## config.mk

```make
export PLATFORM = asap7
export DESIGN_NAME = pc_sequencer_flat
export DESIGN_NICKNAME = d
export VERILOG_FILES = /design/src/rtl/pc_sequencer_pkg.sv /design/src/rtl/pc_sequencer_if.sv /design/src/rtl/pc_sequencer_next_sel.sv /design/src/rtl/pc_sequencer.sv /design/src/flat_wrapper.sv
export SDC_FILE = /design/constraint.sdc
export NUM_CORES = 1
export LEC_CHECK = 0
export BUFFER_PORTS_ARGS = -buffer_cell BUFx2_ASAP7_75t_R
export CORE_MARGIN = 1
export CORE_UTILIZATION = 35
export CORNER = TC
export DETAILED_ROUTE_END_ITERATION = 10
export SLEW_MARGIN = 20
export SYNTH_ARGS = -nofsm -noshare
export SYNTH_HDL_FRONTEND = slang
export SYNTH_SLANG_ARGS = --single-unit
```

## constraint.sdc

```tcl
# times in ps, capacitances in fF
create_clock -name clk_i -period 525 [get_ports clk_i]
set_input_delay 52.5 -clock clk_i [delete_from_list [all_inputs] [get_ports clk_i]]
set_output_delay 52.5 -clock clk_i [all_outputs]
set_load 0.5 [all_outputs]
```

## src/rtl/pc_sequencer_pkg.sv

```systemverilog
// rtl/pc_sequencer_pkg.sv - shared types and constants for the PC sequencer
package pc_sequencer_pkg;

  typedef enum logic [1:0] {
    BOOT,
    RUN,
    HOLD
  } seq_state_e;

  typedef enum logic [1:0] {
    SEL_SEQ,
    SEL_BR,
    SEL_J,
    SEL_JR
  } redir_sel_e;

  localparam logic [31:0] PC_STEP = 32'd4;

endpackage

```

## src/rtl/pc_sequencer_if.sv

```systemverilog
// rtl/pc_sequencer_if.sv - redirect inputs and PC outputs of the PC sequencer
interface pc_sequencer_if #(
  parameter int CNT_W = 32
);
  logic             stall;
  logic             branch_taken;
  logic [31:0]      branch_imm;
  logic             jump;
  logic [31:0]      jump_target;
  logic             jump_reg;
  logic [31:0]      reg_target;
  logic [31:0]      pc;
  logic [31:0]      pc_plus4;
  logic [3:0]       pc_upper;
  logic             fetch_valid;
  logic             misalign_err;
  logic [CNT_W-1:0] adv_count;

  modport master (
    output stall, branch_taken, branch_imm, jump, jump_target, jump_reg, reg_target,
    input  pc, pc_plus4, pc_upper, fetch_valid, misalign_err, adv_count
  );

  modport slave (
    input  stall, branch_taken, branch_imm, jump, jump_target, jump_reg, reg_target,
    output pc, pc_plus4, pc_upper, fetch_valid, misalign_err, adv_count
  );

endinterface

```

## src/rtl/pc_sequencer_next_sel.sv

```systemverilog
// rtl/pc_sequencer_next_sel.sv - next-PC priority mux and branch adder
module pc_next_sel
  import pc_sequencer_pkg::*;
(
  input  logic [31:0] pc_plus4_i,
  input  logic        branch_taken_i,
  input  logic [29:0] branch_imm_i,
  input  logic        jump_i,
  input  logic [31:0] jump_target_i,
  input  logic        jump_reg_i,
  input  logic [29:0] reg_word_i,
  output logic [31:0] next_pc_o,
  output redir_sel_e  sel_o
);

  logic [31:0] branch_pc;

  // Immediate is in words; bits shifted out above [29] are lost by the 32-bit wrap.
  assign branch_pc = pc_plus4_i + {branch_imm_i, 2'b00};

  always_comb begin
    sel_o     = SEL_SEQ;
    next_pc_o = pc_plus4_i;
    if (jump_reg_i) begin
      sel_o     = SEL_JR;
      next_pc_o = {reg_word_i, 2'b00};
    end else if (jump_i) begin
      sel_o     = SEL_J;
      next_pc_o = jump_target_i;
    end else if (branch_taken_i) begin
      sel_o     = SEL_BR;
      next_pc_o = branch_pc;
    end
  end

endmodule

```

## src/rtl/pc_sequencer.sv

```systemverilog
// rtl/pc_sequencer.sv - architectural PC with stall, pending redirect and advance count
module pc_sequencer
  import pc_sequencer_pkg::*;
#(
  parameter logic [31:0] RESET_VECTOR = 32'h0000_0000,
  parameter int          CNT_W        = 32
) (
  input  logic           clk_i,
  input  logic           rst_i,
  pc_sequencer_if.slave  bus
);

  seq_state_e       state_q, state_d;
  logic [31:0]      pc_q, pc_d;
  logic [31:0]      pend_q, pend_d;
  logic [CNT_W-1:0] cnt_q, cnt_d;
  logic             err_q, err_d;
  logic [31:0]      pc_plus4;
  logic [31:0]      next_pc;
  redir_sel_e       sel;
  logic             redirect;

  assign pc_plus4 = pc_q + PC_STEP;
  assign redirect = (sel != SEL_SEQ);

  pc_next_sel u_next_sel (
    .pc_plus4_i     (pc_plus4),
    .branch_taken_i (bus.branch_taken),
    .branch_imm_i   (bus.branch_imm[29:0]),
    .jump_i         (bus.jump),
    .jump_target_i  (bus.jump_target),
    .jump_reg_i     (bus.jump_reg),
    .reg_word_i     (bus.reg_target[31:2]),
    .next_pc_o      (next_pc),
    .sel_o          (sel)
  );

  always_ff @(posedge clk_i or posedge rst_i) begin
    if (rst_i) begin
      state_q <= BOOT;
      pc_q    <= RESET_VECTOR;
      pend_q  <= '0;
      cnt_q   <= '0;
      err_q   <= 1'b0;
    end else begin
      state_q <= state_d;
      pc_q    <= pc_d;
      pend_q  <= pend_d;
      cnt_q   <= cnt_d;
      err_q   <= err_d;
    end
  end

  always_comb begin
    state_d = state_q;
    pc_d    = pc_q;
    pend_d  = pend_q;
    cnt_d   = cnt_q;
    err_d   = err_q;
    unique case (state_q)
      BOOT: state_d = RUN;
      RUN: begin
        if (!bus.stall) begin
          pc_d  = next_pc;
          cnt_d = cnt_q + CNT_W'(1);
        end else if (redirect) begin
          pend_d  = next_pc;
          state_d = HOLD;
        end
      end
      HOLD: begin
        // Newest redirect wins, whether it arrives during or on release of the stall.
        if (bus.stall) begin
          if (redirect) pend_d = next_pc;
        end else begin
          pc_d    = redirect ? next_pc : pend_q;
          cnt_d   = cnt_q + CNT_W'(1);
          pend_d  = '0;
          state_d = RUN;
        end
      end
      default: state_d = BOOT;
    endcase
    if (state_q != BOOT && sel == SEL_JR && bus.reg_target[1:0] != 2'b00) err_d = 1'b1;
  end

  assign bus.pc           = pc_q;
  assign bus.pc_plus4     = pc_plus4;
  assign bus.pc_upper     = pc_plus4[31:28];
  assign bus.fetch_valid  = (state_q != BOOT);
  assign bus.misalign_err = err_q;
  assign bus.adv_count    = cnt_q;

endmodule

```

## src/flat_wrapper.sv

```systemverilog
// flat-port wrapper written by rule: the top's interface ports become plain ports
module pc_sequencer_flat import pc_sequencer_pkg::*;
#(
  parameter logic [31:0] RESET_VECTOR = 32'h0000_0000,
  parameter int          CNT_W        = 32
)
  (clk_i, rst_i, bus_stall, bus_branch_taken, bus_branch_imm, bus_jump, bus_jump_target, bus_jump_reg, bus_reg_target, bus_pc, bus_pc_plus4, bus_pc_upper, bus_fetch_valid, bus_misalign_err, bus_adv_count);
  pc_sequencer_if #(.CNT_W(CNT_W)) bus_i ();
  input  logic clk_i;
  input  logic rst_i;
  input wire logic [$bits(bus_i.stall)-1:0] bus_stall;
  input wire logic [$bits(bus_i.branch_taken)-1:0] bus_branch_taken;
  input wire logic [$bits(bus_i.branch_imm)-1:0] bus_branch_imm;
  input wire logic [$bits(bus_i.jump)-1:0] bus_jump;
  input wire logic [$bits(bus_i.jump_target)-1:0] bus_jump_target;
  input wire logic [$bits(bus_i.jump_reg)-1:0] bus_jump_reg;
  input wire logic [$bits(bus_i.reg_target)-1:0] bus_reg_target;
  output wire logic [$bits(bus_i.pc)-1:0] bus_pc;
  output wire logic [$bits(bus_i.pc_plus4)-1:0] bus_pc_plus4;
  output wire logic [$bits(bus_i.pc_upper)-1:0] bus_pc_upper;
  output wire logic [$bits(bus_i.fetch_valid)-1:0] bus_fetch_valid;
  output wire logic [$bits(bus_i.misalign_err)-1:0] bus_misalign_err;
  output wire logic [$bits(bus_i.adv_count)-1:0] bus_adv_count;
  assign bus_i.stall = bus_stall;
  assign bus_i.branch_taken = bus_branch_taken;
  assign bus_i.branch_imm = bus_branch_imm;
  assign bus_i.jump = bus_jump;
  assign bus_i.jump_target = bus_jump_target;
  assign bus_i.jump_reg = bus_jump_reg;
  assign bus_i.reg_target = bus_reg_target;
  assign bus_pc = bus_i.pc;
  assign bus_pc_plus4 = bus_i.pc_plus4;
  assign bus_pc_upper = bus_i.pc_upper;
  assign bus_fetch_valid = bus_i.fetch_valid;
  assign bus_misalign_err = bus_i.misalign_err;
  assign bus_adv_count = bus_i.adv_count;
  pc_sequencer #(.RESET_VECTOR(RESET_VECTOR), .CNT_W(CNT_W)) u_core (.clk_i(clk_i), .rst_i(rst_i), .bus(bus_i));
endmodule
```

==> flow_summary.yaml, run 1 <==
status:
  status: "complete, but fails checks"
  violations: "negative setup slack"
routing:
  wl_m4_um: 387
  drt-wirelength-per-cell_um: 2.41
  antenna_left: 0
  drtPass1Iterations: 4
  route.detailed.drc: 0
  num_vias: 13000
  viasPerCell: 7.43
  wl_m3_um: 2040
  wl_m2_um: 1670
  drt_iter0_drc: 260
  wl_um: 4230
layout:
  layout.nets: 1703
  n_antenna_cell: 0
  stdcell_count: 1755
  most-common-layout-cells: "200 x BUFx2, 185 x BUFx3, 128 x INVx1"
  final_util_pct: 45.1
  drive_above_1_share_pct: 48.2
  area_growth_pct: 27.4
  mostFrequentLayoutCell: "BUFx2"
sta:
  worst_slack_ps: -31.5
  max_freq_mhz: 1800
  worst_pin_slew_ps: 237
  finalHoldViolations: 0
  setup_violations: 32
  period_share_pct: 106
  holdWs_ps: 7.15
  min_period_ps: 556
  fin_skew_ps: 8.42
  maxSlewViolCount: 0
  rsz0062_at_grt: "yes"
  tns_ps: -511
  slew_headroom_pct: 25.9
floorplan:
  start_util_pct: 35.4
  fp.coreArea_um2: 413
  num_rows: 75
  die_w_um: 22.4
  die-area_um2: 504
  io_pins: 204
  die_h_um: 22.4
global_route:
  grt.total_usage_pct: 9.87
  grt_max_degree: 77
  grt_overflow: 0
  grt_pass1_vias: 12000
  grt_pass1_wl_um: 6380
setup_path:
  path_class: "flop to flop"
  cp-start-kind: "flop"
  crit_chain: "OR4x1 > BUFx3 > BUFx6f > NOR3x2 > AND4x1 > BUFx6f > XNOR2x2 > XOR2x2 > OA21x2 > AND2x2 > OA211x2 > BUFx3 > NOR3x1 > OR4x1 > OR4x1 > AO32x1"
  path_delay_family: "simple AND/OR/NAND/NOR gates"
  slowest_delay_ps: 66
  critPathMaxFanout: 7
  cp_slowest_cell: "DFFASRHQNx1"
  crit_path_frequent_cell: "OR4x1"
  cp-end-kind: "flop"
  critPathRequiredTime_ps: 586
  worstPathArrival_ps: 618
  critPathBufInv: 4
power:
  vdd_drop_max_v: 0.00250
  clkPwrFrac_pct: 6.7
  power.density_mw_per_mm2: 10400
  internal-power_w: 0.00114
  comb_power_share_pct: 72.7
  power_leakage_nw: 143
  p_seq_share_pct: 20.5
  switching_share_pct: 41.3
  power.switching_w: 0.000798
synthesis:
  synthFlopType: "DFFASRHQNx1"
  synthXorXnorAreaFrac_pct: 9.00
  yosysSeqAreaShare_pct: 25.6
  synth_adder_area_share_pct: 1.57
  synth-simple-area-share_pct: 24.5
  synth_comb_area_leader: "compound AO/OA/AOI/OAI gates"
  async_reset_ff_share_pct: 100
  syn-cell-area_um2: 146
  avgSynthCellArea_um2: 0.126
  synth.distinct_cells: 41
  ys_ff_latch: 99
  syn_inst: 1159
  synth_compound_area_share_pct: 31.4
  yosysTopAreaCellShare_pct: 25.6
  synth_area_leaders: "DFFASRHQNx1 26%, XNOR2x2 7.1%, AO21x1 4.6%"
  ys_warn_count: 1
  yosys.area.top_type: "DFFASRHQNx1"
placed_design:
  portBuffers: 201
  gp_congestion: 0.584
  placedCellCount: 1713
  dpl.hpwl_um: 3430
flow_run:
  maxCapViolations: 0
clock_network:
  clock-sinks: 99
  clk_latency_ps: 70
  cts_root_buf: "BUFx4"
  cts_buffer_depth: 2
  cts_tree: "built"
  cts_max_level: 3
  clkTransAtPathRegs_ps: 33
  cts_buffers: 9
min_path:
  holdCritPathClass: "primary input to async pin"
[synth_stat cells (11+ instances only)]
cell type and number:
AOI21x1 39, NOR2x1 34, DFFASRHQNx1 99, XNOR2x2 65, INVx1 130, XOR2x2 15, OR2x2 32, AO32x1 14
OA211x2 50, OAI21x1 29, NOR3x1 13, MAJx2 16, AO221x1 11, OR4x1 28, AND3x1 65, OR3x1 57
AND2x2 63, AO31x2 14, BUFx2 65, OA21x2 58, AO22x1 22, OAI22x1 20, NAND2x1 63, AO21x1 77
[kinds of logic (layout without fill, tap and decap cells)]
family                     after synthesis  count (layout)
and+or+nand+nor                        382             382
AOI/OAI and AO/OA                      373             373
buffers and inverters                  205             553
DFF                                     99              99
xor gates and xnor gates                82              82
adders and majority gates               17              17
other                                    1              99
[metal layers]
metal,global-route usage (%),part of all wire (%)
M2,23.5,39
M7,0,0
M5,2.20,3.2
M4,2.22,9.2
M6,0,0
M3,20.0,48
[state kept, by name, summed over array words and instances (netlist names)]
signal	count
u_core.bus.adv_count	32
u_core.state_q	2
u_core.bus.pc	32
u_core.bus.misalign_err	1
u_core.pend_q	32
[repair_timing]
item                                   CTS  global route
hold buffers                             0             1
pin swaps                               55            23
setup endpoints to repair               31            37
gates resized for setup                 17            13
setup buffers                           13            10
endpoints found under the hold margin    0            16
[cell type report]
class	count	area (um2)
Fill cell	2204	227
Multi-Input combinational cell	854	98.1
Sequential cell	99	37.5
Timing Repair Buffer	407	34.3
Inverter	130	5.73
Tap cell	150	4.37
Tie cell	99	4.33
Clock buffer	10	1.09
Clock inverter	6	1.05
[power groups by stage]
stage	clock network [W]	registers [W]	logic [W]
2_1_floorplan	0	0.000404	0.000942
3_3_place_gp	0	0.000403	0.00136
3_5_place_dp	0	0.000405	0.00137
4_1_cts	0.000133	0.000397	0.00139
5_1_grt	0.000139	0.000403	0.00147
6_report	0.000130	0.000397	0.00141
[through the flow]
step                worst slack, ps  total power (W)  area [um2]
finish                        -31.5          0.00193         187
global placement              -22.8          0.00176         180
detailed placement            -25.6          0.00177         180
global route                  -42.3          0.00201         187
CTS                           -32.4          0.00192         185
floorplan                     -64.4          0.00135         151
[worst reg2reg max path, stage by stage (launching register included)]
cell         delay [ps]
DFFASRHQNx1          66
OR4x1                51
BUFx3                29
BUFx6f               19
NOR3x2               19
AND4x1               40
BUFx6f               23
XNOR2x2              38
XOR2x2               37
OA21x2               24
AND2x2               20
OA211x2              39
BUFx3                26
NOR3x1               12
OR4x1                41
OR4x1                37
AO32x1               28
[path summary, 6_finish.rpt]
kind / startpoint / end / slack, ps / cells past startpoint
worst max register to register: u_core.bus.pc[4] / u_core.bus.pc[31] / -31 / 16
worst min register to register: u_core.pend_q[18] / u_core.pend_q[18] / 54 / 1
worst max-delay path: u_core.bus.pc[4] / u_core.bus.pc[31] / -31 / 16
worst min-delay path: rst_i / u_core.bus.misalign_err / 7 / 3
max in group asynchronous: rst_i / u_core.pend_q[5] / 427 / 4
min in group clk_i: bus_reg_target[13] / u_core.bus.pc[13] / 8 / 3
Power figures use the tool's default switching activity.
==> inputs of run 2 (changes only) <==
ABC_CLOCK_PERIOD_IN_PS = 525   (was not set)
CORE_UTILIZATION = 45   (was 35)
PLACE_DENSITY = 0.7   (was not set)
SLEW_MARGIN = not set   (was 20)
==> run 2 against run 1 <==
Net effect: the run still ends with negative setup slack unresolved; design area shrank 2.0%; maximum frequency down 1.4%; critical path type unchanged; worst setup slack lost 8.0 ps; clock skew decreased by 3.2 ps; final cell count shrank 2.3%; hold slack better by 5.7 ps; largest cell class unchanged; first-iteration DRC count down 2.7%; register-to-register slack worse by 8 ps; count of clock-buffer cells in the layout increased by 1; combinational power about the same.
==> flow_summary.yaml, run 2 (same netlist as run 1, synthesis figures left out) <==
clock_network:
  cts_tree: "built"
  cts_buffers: 9
  clock-sinks: 99
  clk_latency_ps: 66
  hold_buffers: 0
  cts_root_buf: "BUFx4"
  clkTransAtPathRegs_ps: 29
  cts_max_level: 3
  cts_buffer_depth: 2
layout:
  n_antenna_cell: 0
  mostFrequentLayoutCell: "BUFx2"
  layout.nets: 1683
  stdcell_count: 1715
  multi_input_area_um2: 97.9
  most-common-layout-cells: "200 x BUFx2, 170 x BUFx3, 128 x INVx1"
  fillers: 1761
  area_growth_pct: 24.9
  drive_above_1_share_pct: 46.9
  seqCellArea_um2: 37.5
sta:
  rsz0062_at_grt: "yes"
  fin_skew_ps: 5.20
  slew_headroom_pct: 27.4
  worst_pin_slew_ps: 232
  maxSlewViolCount: 0
  max_freq_mhz: 1770
  worst_slack_ps: -39.5
  holdWs_ps: 12.9
  period_share_pct: 108
  min_period_ps: 564
  finalHoldViolations: 0
  setup_violations: 31
placed_design:
  gp_congestion: 0.583
  dpl.hpwl_um: 3120
  portBuffers: 201
  placedCellCount: 1681
setup_path:
  rrSetupSlack_ps: -39
  critPathMaxFanout: 7
  crit_chain: "OR4x1 > OR3x1 > OR4x1 > OA211x2 > AO32x1 > MAJx2 > OR3x1 > OA211x2 > OA211x2 > OR4x1 > OR4x1 > AO32x1"
  critPathRequiredTime_ps: 586
  critPathBufInv: 0
  worstPathArrival_ps: 625
  crit_path_frequent_cell: "OR4x1"
  cp_slowest_cell: "DFFASRHQNx1"
  cp-start-kind: "flop"
  cp-end-kind: "flop"
  path_class: "flop to flop"
  slowest_delay_ps: 66
  path_delay_family: "simple AND/OR/NAND/NOR gates"
floorplan:
  start_util_pct: 45.7
  die_w_um: 20.0
  num_rows: 66
  io_pins: 204
  die-area_um2: 401
  fp.coreArea_um2: 320
  die_h_um: 20.0
routing:
  route.detailed.drc: 0
  drtPass1Iterations: 4
  antenna_left: 0
  num_vias: 12900
  drt_iter0_drc: 253
  viasPerCell: 7.52
  wl_um: 3920
  drt-wirelength-per-cell_um: 2.28
status:
  status: "complete, but fails checks"
  violations: "negative setup slack"
power:
  finalPower_w: 0.00189
  power_leakage_nw: 139
  power.density_mw_per_mm2: 10300
  vdd_drop_max_v: 0.00285
global_route:
  grt_overflow: 0
  grt.total_usage_pct: 11.6
  grt_pass1_wl_um: 6030
  grt_pass1_vias: 11900
  grt_max_degree: 69
min_path:
  holdCritPathClass: "primary input to flop"
flow_run:
  maxCapViolations: 0
run 2: where the power goes:
| part | leakage (nW) | switching (W) | internal, W |
|---|---|---|---|
| clock network | 1.81 | 0.0000742 | 0.0000443 |
| registers | 17.4 | 0.0000694 | 0.000329 |
| logic | 120 | 0.000632 | 0.000743 |
| total | 139 | 0.000776 | 0.00112 |
run 2: tightest hold or removal path, delay by kind of cell:
| family | cells | cell delay (ps) |
|---|---|---|
| AO/OA/AOI/OAI | 2 | 28 |
| buffers and inverters | 1 | 16 |
run 2: cell type report:
type	count	area share, %
well taps	132	2.11
flip-flops and latches	99	20.5
repair buffers	387	17.5
clock buffers	11	0.654
inverters	130	3.13
multi-input cells	854	53.6
tie cells	99	2.37
clock inverters	3	0.160
run 2: worst paths after layout:
path,from,cells after the start,end
worst max-delay path,u_core.bus.pc[5],12,u_core.bus.pc[31]
worst min-delay path,bus_reg_target[6],3,u_core.pend_q[6]
worst max register to register,u_core.bus.pc[5],12,u_core.bus.pc[31]
worst min register to register,u_core.pend_q[9],1,u_core.pend_q[9]
max in group asynchronous,rst_i,3,u_core.bus.adv_count[4]
min in group asynchronous,rst_i,2,u_core.bus.misalign_err
run 2: timing repair:
action / in CTS / in global routing
setup buffers: 13 / 8
pin swaps: 53 / 37
gates resized for setup: 18 / 4
gates cloned: 0 / 0
endpoints found under the setup margin: 35 / 41
run 2: per-layer routing:
metal  wire [um]  global-route usage [%]  part of all wire, %
M7             0                       0                    0
M6             0                       0                    0
M5           142                    2.93                  3.6
M4           436                    2.56                   11
M3          1910                    23.9                   49
M2          1430                    26.8                   36
run 2: stage by stage:
stage	TNS, ps	area, um2	util, %	setup WS [ps]
floorplan	-568	151	-	-64.4
CTS	-319	182	56.8	-32.0
global placement	-347	179	55.8	-35.1
detailed placement	-441	179	55.8	-39.9
global route	-853	183	57.1	-45.9
finish	-523	183	57.1	-39.5
==> inputs of run 3 (changes only) <==
RECOVER_POWER = 50   (was not set)
==> run 3 against run 2 <==
Net effect: clock power is essentially flat; worst setup slack lost 0.055 ps; design area is essentially flat; the flow finishes with violations (max-capacitance violations, max-slew violations, negative setup slack); power is essentially flat; largest cell class unchanged; global-route usage is the same; maximum frequency is essentially flat; critical endpoint unchanged; hold slack is essentially flat; largest power group unchanged; register-to-register slack is essentially flat; critical path type unchanged; count of clock-buffer cells in the layout is the same; die area is the same; via count shrank 0.23%.
==> flow_summary.yaml, run 3 (same netlist as run 1, synthesis figures left out) <==
status:
  status: "complete, but fails checks"
  violations: "max-capacitance violations, max-slew violations, negative setup slack"
sta:
  worst_pin_slew_ps: 594
  fin_skew_ps: 5.17
  setup_violations: 31
  worst_slack_ps: -39.6
  rsz0062_at_grt: "yes"
  slew_headroom_pct: -85.6
  maxSlewViolCount: 69
  holdWs_ps: 12.9
  tns_ps: -524
  max_freq_mhz: 1770
  finalHoldViolations: 0
  min_period_ps: 565
  period_share_pct: 108
layout:
  postLayoutCellArea_um2: 183
  drive_above_1_share_pct: 46.9
  area_growth_pct: 24.8
  layout.nets: 1683
  most-common-layout-cells: "204 x BUFx2, 166 x BUFx3, 129 x INVx1"
  mostFrequentLayoutCell: "BUFx2"
  n_antenna_cell: 0
floorplan:
  die_h_um: 20.0
  num_rows: 66
  io_pins: 204
  fp.coreArea_um2: 320
  die-area_um2: 401
  start_util_pct: 45.7
  die_w_um: 20.0
setup_path:
  critPathRequiredTime_ps: 586
  crit_path_frequent_cell: "OR4x1"
  worstPathArrival_ps: 625
  critPathBufInv: 0
  path_delay_family: "simple AND/OR/NAND/NOR gates"
  reg2reg_to: "u_core.bus.pc[31]"
  r2r_start: "u_core.bus.pc[5]"
  slowest_delay_ps: 66
  cp-start-kind: "flop"
  path_class: "flop to flop"
  critPathMaxFanout: 7
  cp.depth: 12
  cp_slowest_cell: "DFFASRHQNx1"
  cp-end-kind: "flop"
  endpoint: "u_core.bus.pc[31]"
  rrSetupSlack_ps: -40
  crit_chain: "OR4x1 > OR3x1 > OR4x1 > OA211x2 > AO32x1 > MAJx2 > OR3x1 > OA211x2 > OA211x2 > OR4x1 > OR4x1 > AO32x1"
  startpoint: "u_core.bus.pc[5]"
  rr_worst_depth: 12
routing:
  wl_m3_um: 1910
  num_vias: 12900
  drtPass1Iterations: 4
  route.detailed.drc: 0
  wl_um: 3920
  highest_layer: "M5"
  antenna_left: 0
  drt-wirelength-per-cell_um: 2.28
  wl_m2_um: 1430
  viasPerCell: 7.50
  wl_m4_um: 431
  drt_iter0_drc: 253
clock_network:
  hold_buffers: 0
  cts_root_buf: "BUFx4"
  cts_tree: "built"
  cts_buffers: 9
  cts_max_level: 3
  clock-sinks: 99
  clk_latency_ps: 66
  clkTransAtPathRegs_ps: 29
  cts_buffer_depth: 2
power:
  power.density_mw_per_mm2: 10400
  power_leakage_nw: 139
  vdd_drop_max_v: 0.00286
  finalPower_w: 0.00189
placed_design:
  gp_congestion: 0.583
  pre_cts_ws_ps: -39.9
  portBuffers: 201
  dpl.hpwl_um: 3120
  place_area_um2: 179
global_route:
  grt_max_degree: 69
  grt_pass1_wl_um: 6030
  grt_overflow: 0
  grt_pass1_vias: 11900
  grt.total_usage_pct: 11.6
flow_run:
  maxCapViolations: 1
min_path:
  holdCritPathClass: "primary input to flop"
## run 3: cell count changes in the layout (fill, tap and decap cells not counted)
cell	delta
INVx3	-1
INVx1	+1
BUFx2	+4
BUFx3	-4
## run 3: through the flow
step / util [%] / cells
detailed placement: 55.8 / 1681
floorplan: - / 1257
global route: 57.0 / 1715
CTS: 56.8 / 1708
finish: 57.0 / 1715
global placement: 55.8 / 1681
## run 3: worst min path at each step
stage | to | cells past startpoint | startpoint | slack (ps)
5_1_grt | u_core.pend_q[7] | 3 | bus_reg_target[7] | 9
4_1_cts | u_core.pend_q[6] | 3 | bus_reg_target[6] | 12
3_5_place_dp | u_core.pend_q[15] | 1 | u_core.pend_q[15] | 56
2_1_floorplan | u_core.pend_q[18] | 1 | u_core.pend_q[18] | 54
3_3_place_gp | u_core.pend_q[21] | 1 | u_core.pend_q[21] | 55
6_report | u_core.pend_q[6] | 3 | bus_reg_target[6] | 13
## run 3: final cells by class
cell class,instances,area [um2]
Tie cell,99,4.33
Fill cell,1764,138
Inverter,130,5.70
Clock inverter,3,0.292
Clock buffer,11,1.20
Tap cell,132,3.85
Timing Repair Buffer,387,31.9
Multi-Input combinational cell,854,97.9
Sequential cell,99,37.5
## run 3: tightest hold or removal path: stages
cell and delay [ps]:
BUFx2 16, AOI21x1 17, OAI22x1 11
## run 3: metal layers
layer  global-route usage, %  up-vias
M1                         -     4845
M2                      26.8     7005
M3                      23.9      883
M4                      2.56      132
M5                      2.93        0
M6                         0        0
M7                         0        -
## run 3: repair_timing
item,in CTS,in global routing
setup endpoints to repair,35,41
cloned,0,0
pin swaps,53,37
resized for setup,18,4
setup buffers,13,8
## run 3: report_power, final
group / internal [W] / leakage (nW) / switching (W) / total, W
Combinational: 0.000743 / 120 / 0.000632 / 0.00137
Clock: 0.0000443 / 1.81 / 0.0000742 / 0.000118
Sequential: 0.000329 / 17.4 / 0.0000693 / 0.000399
Total: 0.00112 / 139 / 0.000776 / 0.00189
